===== config.mk =====
export PLATFORM = asap7
export DESIGN_NAME = pir_input_conditioner_flat
export DESIGN_NICKNAME = d
export VERILOG_FILES = /design/src/rtl/pir_pkg.sv /design/src/rtl/pir_input_conditioner_if.sv /design/src/rtl/pir_debounce.sv /design/src/rtl/pir_input_conditioner.sv /design/src/flat_wrapper.sv
export SDC_FILE = /design/constraint.sdc
export NUM_CORES = 1
export LEC_CHECK = 0
export BUFFER_PORTS_ARGS = -buffer_cell BUFx2_ASAP7_75t_R
export CAP_MARGIN = 40
export CORE_ASPECT_RATIO = 0.75
export CORE_UTILIZATION = 57
export CORNER = TC
export CTS_BUF_LIST = BUFx4_ASAP7_75t_R
export DETAILED_ROUTE_END_ITERATION = 10
export GPL_ROUTABILITY_DRIVEN = 0
export PLACE_DENSITY = 0.8
export SLEW_MARGIN = 20
export SYNTH_ARGS = -nofsm -noshare
export SYNTH_HDL_FRONTEND = slang
export SYNTH_SLANG_ARGS = --single-unit

===== constraint.sdc =====
# times in ps, capacitances in fF
create_clock -name clk -period 440 [get_ports clk]
set_input_delay 88 -clock clk [delete_from_list [all_inputs] [get_ports clk]]
set_output_delay 88 -clock clk [all_outputs]
set_load 10 [all_outputs]

===== src/rtl/pir_pkg.sv =====
// Shared types and constants for the PIR input conditioner and its consumers.
package pir_pkg;

  localparam int MAX_SENSORS  = 4;
  localparam int SENSOR_IDX_W = 2;
  localparam int DROP_CNT_W   = 8;

  typedef struct packed {
    logic [SENSOR_IDX_W-1:0] sensor;
  } pir_event_t;

  // Saturating add of up to MAX_SENSORS drops per cycle.
  function automatic logic [DROP_CNT_W-1:0] sat_add(input logic [DROP_CNT_W-1:0] a,
                                                    input logic [2:0]            b);
    logic [DROP_CNT_W:0] s;
    s = {1'b0, a} + {{(DROP_CNT_W-2){1'b0}}, b};
    return s[DROP_CNT_W] ? {DROP_CNT_W{1'b1}} : s[DROP_CNT_W-1:0];
  endfunction

endpackage


===== src/rtl/pir_input_conditioner_if.sv =====
// Motion-event handshake between the input conditioner (master) and the alarm controller (slave).
interface pir_input_conditioner_if;
  import pir_pkg::*;

  logic                    evt_valid;
  logic                    evt_ready;
  logic [SENSOR_IDX_W-1:0] evt_sensor;

  modport master (output evt_valid, output evt_sensor, input evt_ready);
  modport slave  (input evt_valid, input evt_sensor, output evt_ready);
endinterface


===== src/rtl/pir_debounce.sv =====
// Per-channel 2-flop synchroniser, debounce counter and rising-edge pulse of the debounced level.
module pir_debounce #(
  parameter int DEBOUNCE_CYCLES = 16
) (
  input  logic clk,
  input  logic reset,
  input  logic raw_in,
  output logic level,
  output logic rise
);

  localparam int CNT_W = (DEBOUNCE_CYCLES > 1) ? $clog2(DEBOUNCE_CYCLES) : 1;
  localparam logic [CNT_W-1:0] CNT_LAST = CNT_W'(DEBOUNCE_CYCLES - 1);

  logic [1:0]       sync_q;
  logic [CNT_W-1:0] cnt;

  // NOTE: sequential state uses <= so every flop samples its pre-edge inputs.
  always_ff @(posedge clk) begin
    if (reset) begin
      sync_q <= '0;
      cnt    <= '0;
      level  <= 1'b0;
      rise   <= 1'b0;
    end else begin
      sync_q <= {sync_q[0], raw_in};
      rise   <= 1'b0;
      if (sync_q[1] == level) begin
        cnt <= '0;
      end else if (cnt == CNT_LAST) begin
        // Input has differed for DEBOUNCE_CYCLES samples in a row: accept it.
        level <= ~level;
        rise  <= ~level;
        cnt   <= '0;
      end else begin
        cnt <= cnt + CNT_W'(1);
      end
    end
  end

endmodule


===== src/rtl/pir_input_conditioner.sv =====
// PIR front end: debounce, arm/lockout qualification and a FWFT event FIFO.
// Optional arm warm-up blanking is compiled in with `define PIR_WARMUP_EN.
module pir_input_conditioner
  import pir_pkg::*;
#(
  parameter int NUM_SENSORS     = 3,
  parameter int DEBOUNCE_CYCLES = 16,
  parameter int LOCKOUT_CYCLES  = 1024,
  parameter int FIFO_DEPTH      = 4,
  parameter int WARMUP_CYCLES   = 4096
) (
  input  logic                     clk,
  input  logic                     reset,
  input  logic                     turn,
  input  logic [NUM_SENSORS-1:0]   raw_pir,
  pir_input_conditioner_if.master  evt_if,
  output logic [NUM_SENSORS-1:0]   sensor_level,
  output logic                     armed,
  output logic [DROP_CNT_W-1:0]    drop_count
);

  localparam int AW     = $clog2(FIFO_DEPTH);
  localparam int LOCK_W = $clog2(LOCKOUT_CYCLES + 1);
  localparam logic [LOCK_W-1:0] LOCK_LOAD = LOCK_W'(LOCKOUT_CYCLES);

  logic [NUM_SENSORS-1:0]  rise, pending, qual, push_mask, drop_mask, lock_busy;
  logic [LOCK_W-1:0]       lockout [NUM_SENSORS];
  pir_event_t              fifo_mem [FIFO_DEPTH];
  logic [AW:0]             wr_ptr, rd_ptr;
  logic                    empty, full, push, pop, found;
  logic [SENSOR_IDX_W-1:0] push_idx;
  logic [2:0]              drop_n;

  for (genvar i = 0; i < NUM_SENSORS; i++) begin : g_chan
    pir_debounce #(.DEBOUNCE_CYCLES(DEBOUNCE_CYCLES)) u_debounce (
      .clk    (clk),
      .reset  (reset),
      .raw_in (raw_pir[i]),
      .level  (sensor_level[i]),
      .rise   (rise[i])
    );
    assign lock_busy[i] = (lockout[i] != '0);
  end

  assign empty             = (wr_ptr == rd_ptr);
  assign full              = (wr_ptr[AW] != rd_ptr[AW]) && (wr_ptr[AW-1:0] == rd_ptr[AW-1:0]);
  assign evt_if.evt_valid  = !empty;
  assign evt_if.evt_sensor = empty ? '0 : fifo_mem[rd_ptr[AW-1:0]].sensor;
  assign pop               = evt_if.evt_valid && evt_if.evt_ready;

  // NOTE: every comb output gets a default first so no latch is inferred.
  always_comb begin
    push_idx  = '0;
    found     = 1'b0;
    push_mask = '0;
    qual      = '0;
    drop_mask = '0;
    drop_n    = '0;
    // Descending scan leaves the lowest pending index selected.
    for (int i = NUM_SENSORS - 1; i >= 0; i--) begin
      if (pending[i]) begin
        push_idx = SENSOR_IDX_W'(i);
        found    = 1'b1;
      end
    end
    push = armed && found && (!full || pop);
    for (int i = 0; i < NUM_SENSORS; i++) begin
      push_mask[i] = push && (push_idx == SENSOR_IDX_W'(i));
      qual[i]      = rise[i] && armed && !lock_busy[i];
      drop_mask[i] = qual[i] && pending[i] && !push_mask[i];
      drop_n       = drop_n + {2'b00, drop_mask[i]};
    end
  end

  // Disarming flushes queued and pending events as well as lockouts.
  always_ff @(posedge clk) begin
    if (reset || !armed) begin
      wr_ptr  <= '0;
      rd_ptr  <= '0;
      pending <= '0;
      for (int i = 0; i < NUM_SENSORS; i++) lockout[i] <= '0;
    end else begin
      if (push) wr_ptr <= wr_ptr + 1'b1;
      if (pop)  rd_ptr <= rd_ptr + 1'b1;
      pending <= (pending & ~push_mask) | qual;
      for (int i = 0; i < NUM_SENSORS; i++) begin
        if (qual[i])           lockout[i] <= LOCK_LOAD;
        else if (lock_busy[i]) lockout[i] <= lockout[i] - LOCK_W'(1);
      end
    end
  end

  // NOTE: FIFO storage is not reset; the pointers alone decide what is valid.
  always_ff @(posedge clk) begin
    if (push) fifo_mem[wr_ptr[AW-1:0]] <= '{sensor: push_idx};
  end

  always_ff @(posedge clk) begin
    if (reset) drop_count <= '0;
    else       drop_count <= sat_add(drop_count, drop_n);
  end

`ifdef PIR_WARMUP_EN
  localparam int WARM_W = $clog2(WARMUP_CYCLES + 1);
  logic [WARM_W-1:0] warm_cnt;
  logic              warming;

  // Arming waits out WARMUP_CYCLES after turn rises; turn low aborts it.
  always_ff @(posedge clk) begin
    if (reset || !turn) begin
      armed    <= 1'b0;
      warming  <= 1'b0;
      warm_cnt <= '0;
    end else if (!armed) begin
      if (!warming) begin
        warming  <= 1'b1;
        warm_cnt <= WARM_W'(WARMUP_CYCLES - 1);
      end else if (warm_cnt == '0) begin
        armed   <= 1'b1;
        warming <= 1'b0;
      end else begin
        warm_cnt <= warm_cnt - WARM_W'(1);
      end
    end
  end
`else
  always_ff @(posedge clk) begin
    if (reset) armed <= 1'b0;
    else       armed <= turn;
  end
`endif

endmodule


===== src/flat_wrapper.sv =====
// flat-port wrapper written by rule: the top's interface ports become plain ports
module pir_input_conditioner_flat import pir_pkg::*;
#(
  parameter int NUM_SENSORS     = 3,
  parameter int DEBOUNCE_CYCLES = 16,
  parameter int LOCKOUT_CYCLES  = 1024,
  parameter int FIFO_DEPTH      = 4,
  parameter int WARMUP_CYCLES   = 4096
)
  (clk, reset, turn, raw_pir, sensor_level, armed, drop_count, evt_if_evt_valid, evt_if_evt_sensor, evt_if_evt_ready);
  pir_input_conditioner_if evt_if_i ();
  input  logic clk;
  input  logic reset;
  input  logic turn;
  input  logic [NUM_SENSORS-1:0] raw_pir;
  output logic [NUM_SENSORS-1:0] sensor_level;
  output logic armed;
  output logic [DROP_CNT_W-1:0] drop_count;
  output wire logic [$bits(evt_if_i.evt_valid)-1:0] evt_if_evt_valid;
  output wire logic [$bits(evt_if_i.evt_sensor)-1:0] evt_if_evt_sensor;
  input wire logic [$bits(evt_if_i.evt_ready)-1:0] evt_if_evt_ready;
  assign evt_if_evt_valid = evt_if_i.evt_valid;
  assign evt_if_evt_sensor = evt_if_i.evt_sensor;
  assign evt_if_i.evt_ready = evt_if_evt_ready;
  pir_input_conditioner #(.NUM_SENSORS(NUM_SENSORS), .DEBOUNCE_CYCLES(DEBOUNCE_CYCLES), .LOCKOUT_CYCLES(LOCKOUT_CYCLES), .FIFO_DEPTH(FIFO_DEPTH), .WARMUP_CYCLES(WARMUP_CYCLES)) u_core (.clk(clk), .reset(reset), .turn(turn), .raw_pir(raw_pir), .evt_if(evt_if_i), .sensor_level(sensor_level), .armed(armed), .drop_count(drop_count));
endmodule

==> metrics.txt, run 1 <==
RR Endpoint=u_core.drop_count[5]; vias in the first global route=about 3600; share of cells above drive strength 1=0.407; most frequent cells after synthesis=DFFHQNx1, INVx1, AND3x1; Clock Skews=4.31 ps; row cnt=32; die footprint=between 100 and 150 um^2; Yosys cell types=33; worst-path maximum fanout=7; Nets=between 500 and 600; maximum vdd drop=0.00377 V; hold path depth=2; fin area=~66 um^2; cell family with most CP delay=simple AND/OR/NAND/NOR gates; Worst Hold End=u_core.armed; Placement Setup Slack=-51.5 ps; synth warn=1; FFs w/ async S/R, synth=0; cells after synthesis=437; Clock Latency Late Sink=between 60 and 70 ps; Sum Neg Setup Slack=-75.9 ps; CP bufs+invs=2; Critical Path Most Common Cell=OA211x2; Setup violations, final=8; Syn Std Cell Area=approximately 58 um^2; HPWL after DPL=just under 700 um; Sequential cell area=roughly 25 um^2; Hold Slack=38.2 ps; Cell Pwr Density=11900 nW/um^2; crit path cell chain=XOR2x2, AND4x2, AND3x1, FAx1, BUFx3, OR3x1, OR2x2, OA22x2, OA211x2, BUFx6f, OAI21x1, OA211x2; Core ar.=between 100 and 150 um^2; Yosys top cell area share=0.426; diode count=0; Tmin final=~450 ps; Startpoint Class=flop; Area contributors post-synth=DFFHQNx1, AND3x1, AND2x2; routed wire length=around 900 um; Root Buffer=BUFx4; CP endpoint kind=flop; Clock Sinks=85; Max Root-Sink Buffers=2; Area growth syn-to-layout=13.3%; Seq/Total Area, Yosys=0.426; initial drt markers=between 50 and 60; GRT Residual Overflow=0; port bufs=21; post-route ant nets=0; Post-CTS Hold Buffers=0; CP required=slightly below 500 ps; FMAX=2200 MHz; flops & latches, synth=85; largest net degree at the start of global routing=21; DIE HEIGHT=between 10 and 15 um; dpl cell area=about 64 um^2; Avg Cell Area, Syn=0.133 um^2; CTS tree=built; Max-slew headroom=0.755; crit share post-route=1.03; first-pass GRT wire length=1530 um; status=finished with violations; hold_sp=turn; failing checks=setup timing; Mapped Nets=445; RSZ-0062 raised after global routing=true; r2r setup slk=-14 ps; Reg2Reg Depth=12; 1st-pass router iterations=4; Worst path slowest cell=DFFHQNx1; top_reg_cell synth=DFFHQNx1; r2r startpoint=u_core.wr_ptr[2]; clock slew at reported path FFs=around 27 ps; H-tree levels=3; Final Max Tran Viols=0; worst hold path type=in2reg; worst path arrival time=508 ps; Num CTS Buffers=9; DR vias/cell=~6.6; DR WL/cell=1.59 um; Filler cells=~540; chip width=~14 um; I/O pin total=22; count leader, synth=DFFHQNx1; max_cap viols=0; Leakage=0.0679 uW; total number of vias=about 3800; Multi-input gate area=roughly 29 um^2; worst-margin pin slew=approximately 78 ps; post-layout util=0.657; WS Path Type=reg2reg; worst setup margin=-14.0 ps; Max stage delay on crit path=about 59 ps; Initial Utilization=0.579; DRC=0; Final Hold Vio Count=0; total track usage=0.0816; cts repair resizes=0; Synth area leader=DFFHQNx1
## per-layer routing
| layer | wire, um | global-route usage | share of wire | vias up |
|---|---|---|---|---|
| M2 | 392 | 0.187 | 0.43 | 2041 |
| M3 | 419 | 0.157 | 0.46 | 136 |
| M7 | 0 | 0 | 0 | - |
| M5 | 26 | 0.0267 | 0.029 | 0 |
| M4 | 65 | 0.0286 | 0.072 | 28 |
| M6 | 0 | 0 | 0 | 0 |
| M1 | - | - | - | 1584 |
## per-stage QoR
stage	total power (uW)	cells
global route	810	570
detailed placement	665	549
global placement	660	549
finish	785	570
floorplan	599	437
CTS	786	569
## state kept, by name, summed over array words and instances (netlist names), 6 cells and up, named ones only
| register | cells |
|---|---|
| u_core.drop_count | 8 |
| u_core.lockout | 33 |
| u_core.g_chan.u_debounce.cnt | 12 |
| u_core.g_chan.u_debounce.sync_q | 6 |
| u_core.fifo_mem | 8 |
## cell type report
type	instances	area share
clock buffers	10	0.0155
well taps	64	0.0283
clock inverters	6	0.00731
repair buffers	74	0.0945
flip-flops and latches	85	0.376
inverters	47	0.0314
multi-input cells	284	0.447
## power breakdown
| part | leakage [uW] | total, uW | switching, uW | internal [uW] |
|---|---|---|---|---|
| clock | 0.00173 | 128 | 80.8 | 46.9 |
| sequential | 0.0187 | 295 | 17.3 | 278 |
| combinational | 0.0474 | 362 | 177 | 185 |
| total | 0.0679 | 785 | 275 | 509 |
## how the worst max path moves through the flow
stage,cells past startpoint,from,to,slack [ps]
detailed placement,13,evt_if_evt_ready,u_core.drop_count[5],-51
finish,12,u_core.wr_ptr[2],u_core.drop_count[5],-14
floorplan,13,u_core.lockout[1][0],u_core.drop_count[0],-50
global placement,13,evt_if_evt_ready,u_core.drop_count[5],-42
global route,12,u_core.wr_ptr[2],u_core.drop_count[2],-25
CTS,12,u_core.wr_ptr[2],u_core.drop_count[5],-17
## logic make-up (layout without fill, tap and decap cells)
logic type | after synthesis | in the layout | synth area share
AOI/OAI and AO/OA | 93 | 93 | 0.175
xor gates and xnor gates | 21 | 21 | 0.0580
adders and majority gates | 2 | 2 | 0.00577
buffers and inverters | 68 | 137 | 0.0675
DFF | 85 | 85 | 0.426
and+or+nand+nor | 168 | 168 | 0.268
## cells in the final DEF (no fill, tap or decap), drive strengths merged, types with 3 or more instances in the layout
master / instances
OR4: 4
OAI21: 10
NAND2: 31
XNOR2: 13
BUF: 84
AND4: 6
INV: 53
AO32: 3
NOR2: 21
AND5: 5
XOR2: 8
OA211: 17
OR3: 15
DFFHQN: 85
AOI21: 18
AO21: 18
OR2: 15
OA21: 22
AND3: 35
AND2: 33
## repair_timing
item	in CTS	in global routing
setup endpoints to repair	8	8
pin swaps	10	7
hold endpoints to repair	0	0
setup buffers	4	1
(Power assumes the default switching activity.)
==> run 2, diff against run 1 <==
CORE_UTILIZATION = 35   (was 57)
CTS_BUF_LIST = BUFx8_ASAP7_75t_R   (was BUFx4_ASAP7_75t_R)
PLACE_DENSITY = not set   (was 0.8)
==> run 2 against run 1 <==
The flow still finishes with violations (setup timing). First-iteration DRC count rose by 52%. Power up 5.2%. Sequential cell count did not move. Wire length rose by 0.66%. Highest routed layer unchanged.
==> metrics.txt, run 2 (same netlist as run 1, synthesis figures left out) <==
Worst path slowest cell=DFFHQNx1; die footprint=222 um^2 (+51%); commonest non-fill, non-tap cell in the layout=DFFHQNx1; FMAX=2260 MHz (+2.6%); CP required=489 ps (-5 ps); worst hold path type=reg2reg; Initial Utilization=0.354 (-0.226); initial drt markers=82 (+52%); HPWL after DPL=684 um (+0.66%); commonest non-fill, non-tap cells in the layout=DFFHQNx1, BUFx3, INVx1, AND3x1, AND2x2; RSZ-0062 raised after global routing=true; failing checks=setup timing; DR vias/cell=6.32 (-5.0%); worst path arrival time=491 ps (-17 ps); share of cells above drive strength 1=0.407 (about the same); largest net degree at the start of global routing=21 (unchanged); Leakage=0.0693 uW (+2.1%); H-tree levels=3 (unchanged); Cell Pwr Density=12300 nW/um^2 (+2.9%); row cnt=41 (+28%); crit path cell chain=XOR2x2, AND4x2, OA211x2, FAx1, BUFx3, OR3x1, OR2x2, OA22x2, OA211x2, OR3x1, OA211x2; I/O pin total=22 (unchanged); Max-slew headroom=0.601 (-0.154); final non-filler cell total=590 (+3.5%); DRC=0 (unchanged); max_cap viols=0 (unchanged); Nets=511 (+0.39%); Clock Latency Late Sink=54 ps (-11 ps); M4 wire length=47 um (-28%); Placement Setup Slack=-29.9 ps (+21.6 ps); CP endpoint kind=flop; chip width=16.9 um (+24%); worst-path maximum fanout=5 (-2); Root Buffer=BUFx8; Largest register FFs=33 (unchanged); WL M3=423 um (+0.95%); Clock Skews=3.32 ps (-0.996 ps); CTS tree=built; placed insts=570 (+3.8%); status=finished with violations; Max stage delay on crit path=57 ps (-2 ps); Clock Sinks=85 (unchanged); Startpoint Class=flop; worst setup margin=-2.46 ps (+11.6 ps); Tmin final=442 ps (-11.6 ps); Critical Path Most Common Cell=OA211x2; diode count=0 (unchanged); post-route ant nets=0 (unchanged); vias in the first global route=3583 (+0.84%); Setup violations, final=1 (-7); routed wire length=910 um (+0.66%); clock slew at reported path FFs=18 ps (-9 ps); Top reg by flops=u_core.lockout; worst-margin pin slew=128 ps (+49.3 ps); post-layout util=0.410 (-0.247); port bufs=21 (unchanged); first-pass GRT wire length=1570 um (+2.6%); Final Max Tran Viols=0 (unchanged); Num CTS Buffers=9 (unchanged); Area growth syn-to-layout=15.9%; routed length on M2=421 um (+7.4%); DR WL/cell=1.54 um (-2.7%); Final Hold Vio Count=0 (unchanged); GRT Residual Overflow=0 (unchanged); Filler cells=754 (+40%); crit share post-route=1.01 (-0.0263); DIE HEIGHT=13.2 um (+22%); largest registers=u_core.lockout: 33 flops, u_core.g_chan.u_debounce.cnt: 12 flops; Core ar.=164 um^2 (+64%); 1st-pass router iterations=3 (-1); total track usage=0.0527 (-0.0289); maximum vdd drop=0.00301 V (-20%); WS Path Type=reg2reg; Max Root-Sink Buffers=2 (unchanged); total number of vias=3726 (-1.7%)
run 2: area by class of cell:
type | count | area (um^2) | share of cell area
inverters | 47 | 2.07 | 0.0307
repair buffers | 75 | 6.25 | 0.0928
flip-flops and latches | 85 | 24.8 | 0.368
clock inverters | 6 | 0.481 | 0.00714
multi-input cells | 285 | 29.6 | 0.440
well taps | 82 | 2.39 | 0.0355
clock buffers | 10 | 1.75 | 0.0260
run 2: repair_timing:
action | in CTS | in global routing
hold endpoints to repair | 0 | 0
pin swaps | 7 | 6
hold buffers | 0 | 0
endpoints found under the setup margin | 6 | 8
setup buffers | 0 | 3
resized for setup | 1 | 0
gates cloned | 1 | 0
run 2: metrics by stage:
step	hold WS (ps)	setup TNS (ps)	total power, uW	cell area, um^2
2_1_floorplan	48.9	-359	599	58.1
3_3_place_gp	49.1	-163	664	64.6
3_5_place_dp	49.3	-200	665	64.6
4_1_cts	48.6	-1.72	830	67.1
5_1_grt	48.1	-62.3	855	67.4
6_report	48.5	-2.46	826	67.4
run 2: power breakdown:
group | switching, uW | internal [uW] | total (uW)
clock network | 84.3 | 83.4 | 168
logic | 178 | 184 | 361
registers | 17.3 | 279 | 297
run 2: critical path: cells and delay by family (launching register included):
kind            cells  cell delay, ps
xor+xnor            1              40
buf+inv             1              25
simple gates        4             133
fa+ha+maj           1              41
flops               1              57
compound gates      4             138
run 2: worst paths after layout:
kind	slack, ps	depth (start not counted)	end	startpoint
worst min register to register	49	1	u_core.g_chan[0].u_debounce.sync_q[1]	u_core.g_chan[0].u_debounce.sync_q[0]
worst max register to register	-2	11	u_core.drop_count[3]	u_core.rd_ptr[2]
worst max-delay path	-2	11	u_core.drop_count[3]	u_core.rd_ptr[2]
worst min-delay path	49	1	u_core.g_chan[0].u_debounce.sync_q[1]	u_core.g_chan[0].u_debounce.sync_q[0]
run 2: metal layers:
| metal | track usage | share of wire | vias to the layer above |
|---|---|---|---|
| M6 | 0 | 0 | 0 |
| M3 | 0.100 | 0.46 | 118 |
| M2 | 0.126 | 0.46 | 1989 |
| M1 | - | - | 1591 |
| M4 | 0.0187 | 0.052 | 28 |
| M5 | 0.0127 | 0.020 | 0 |
| M7 | 0 | 0 | - |
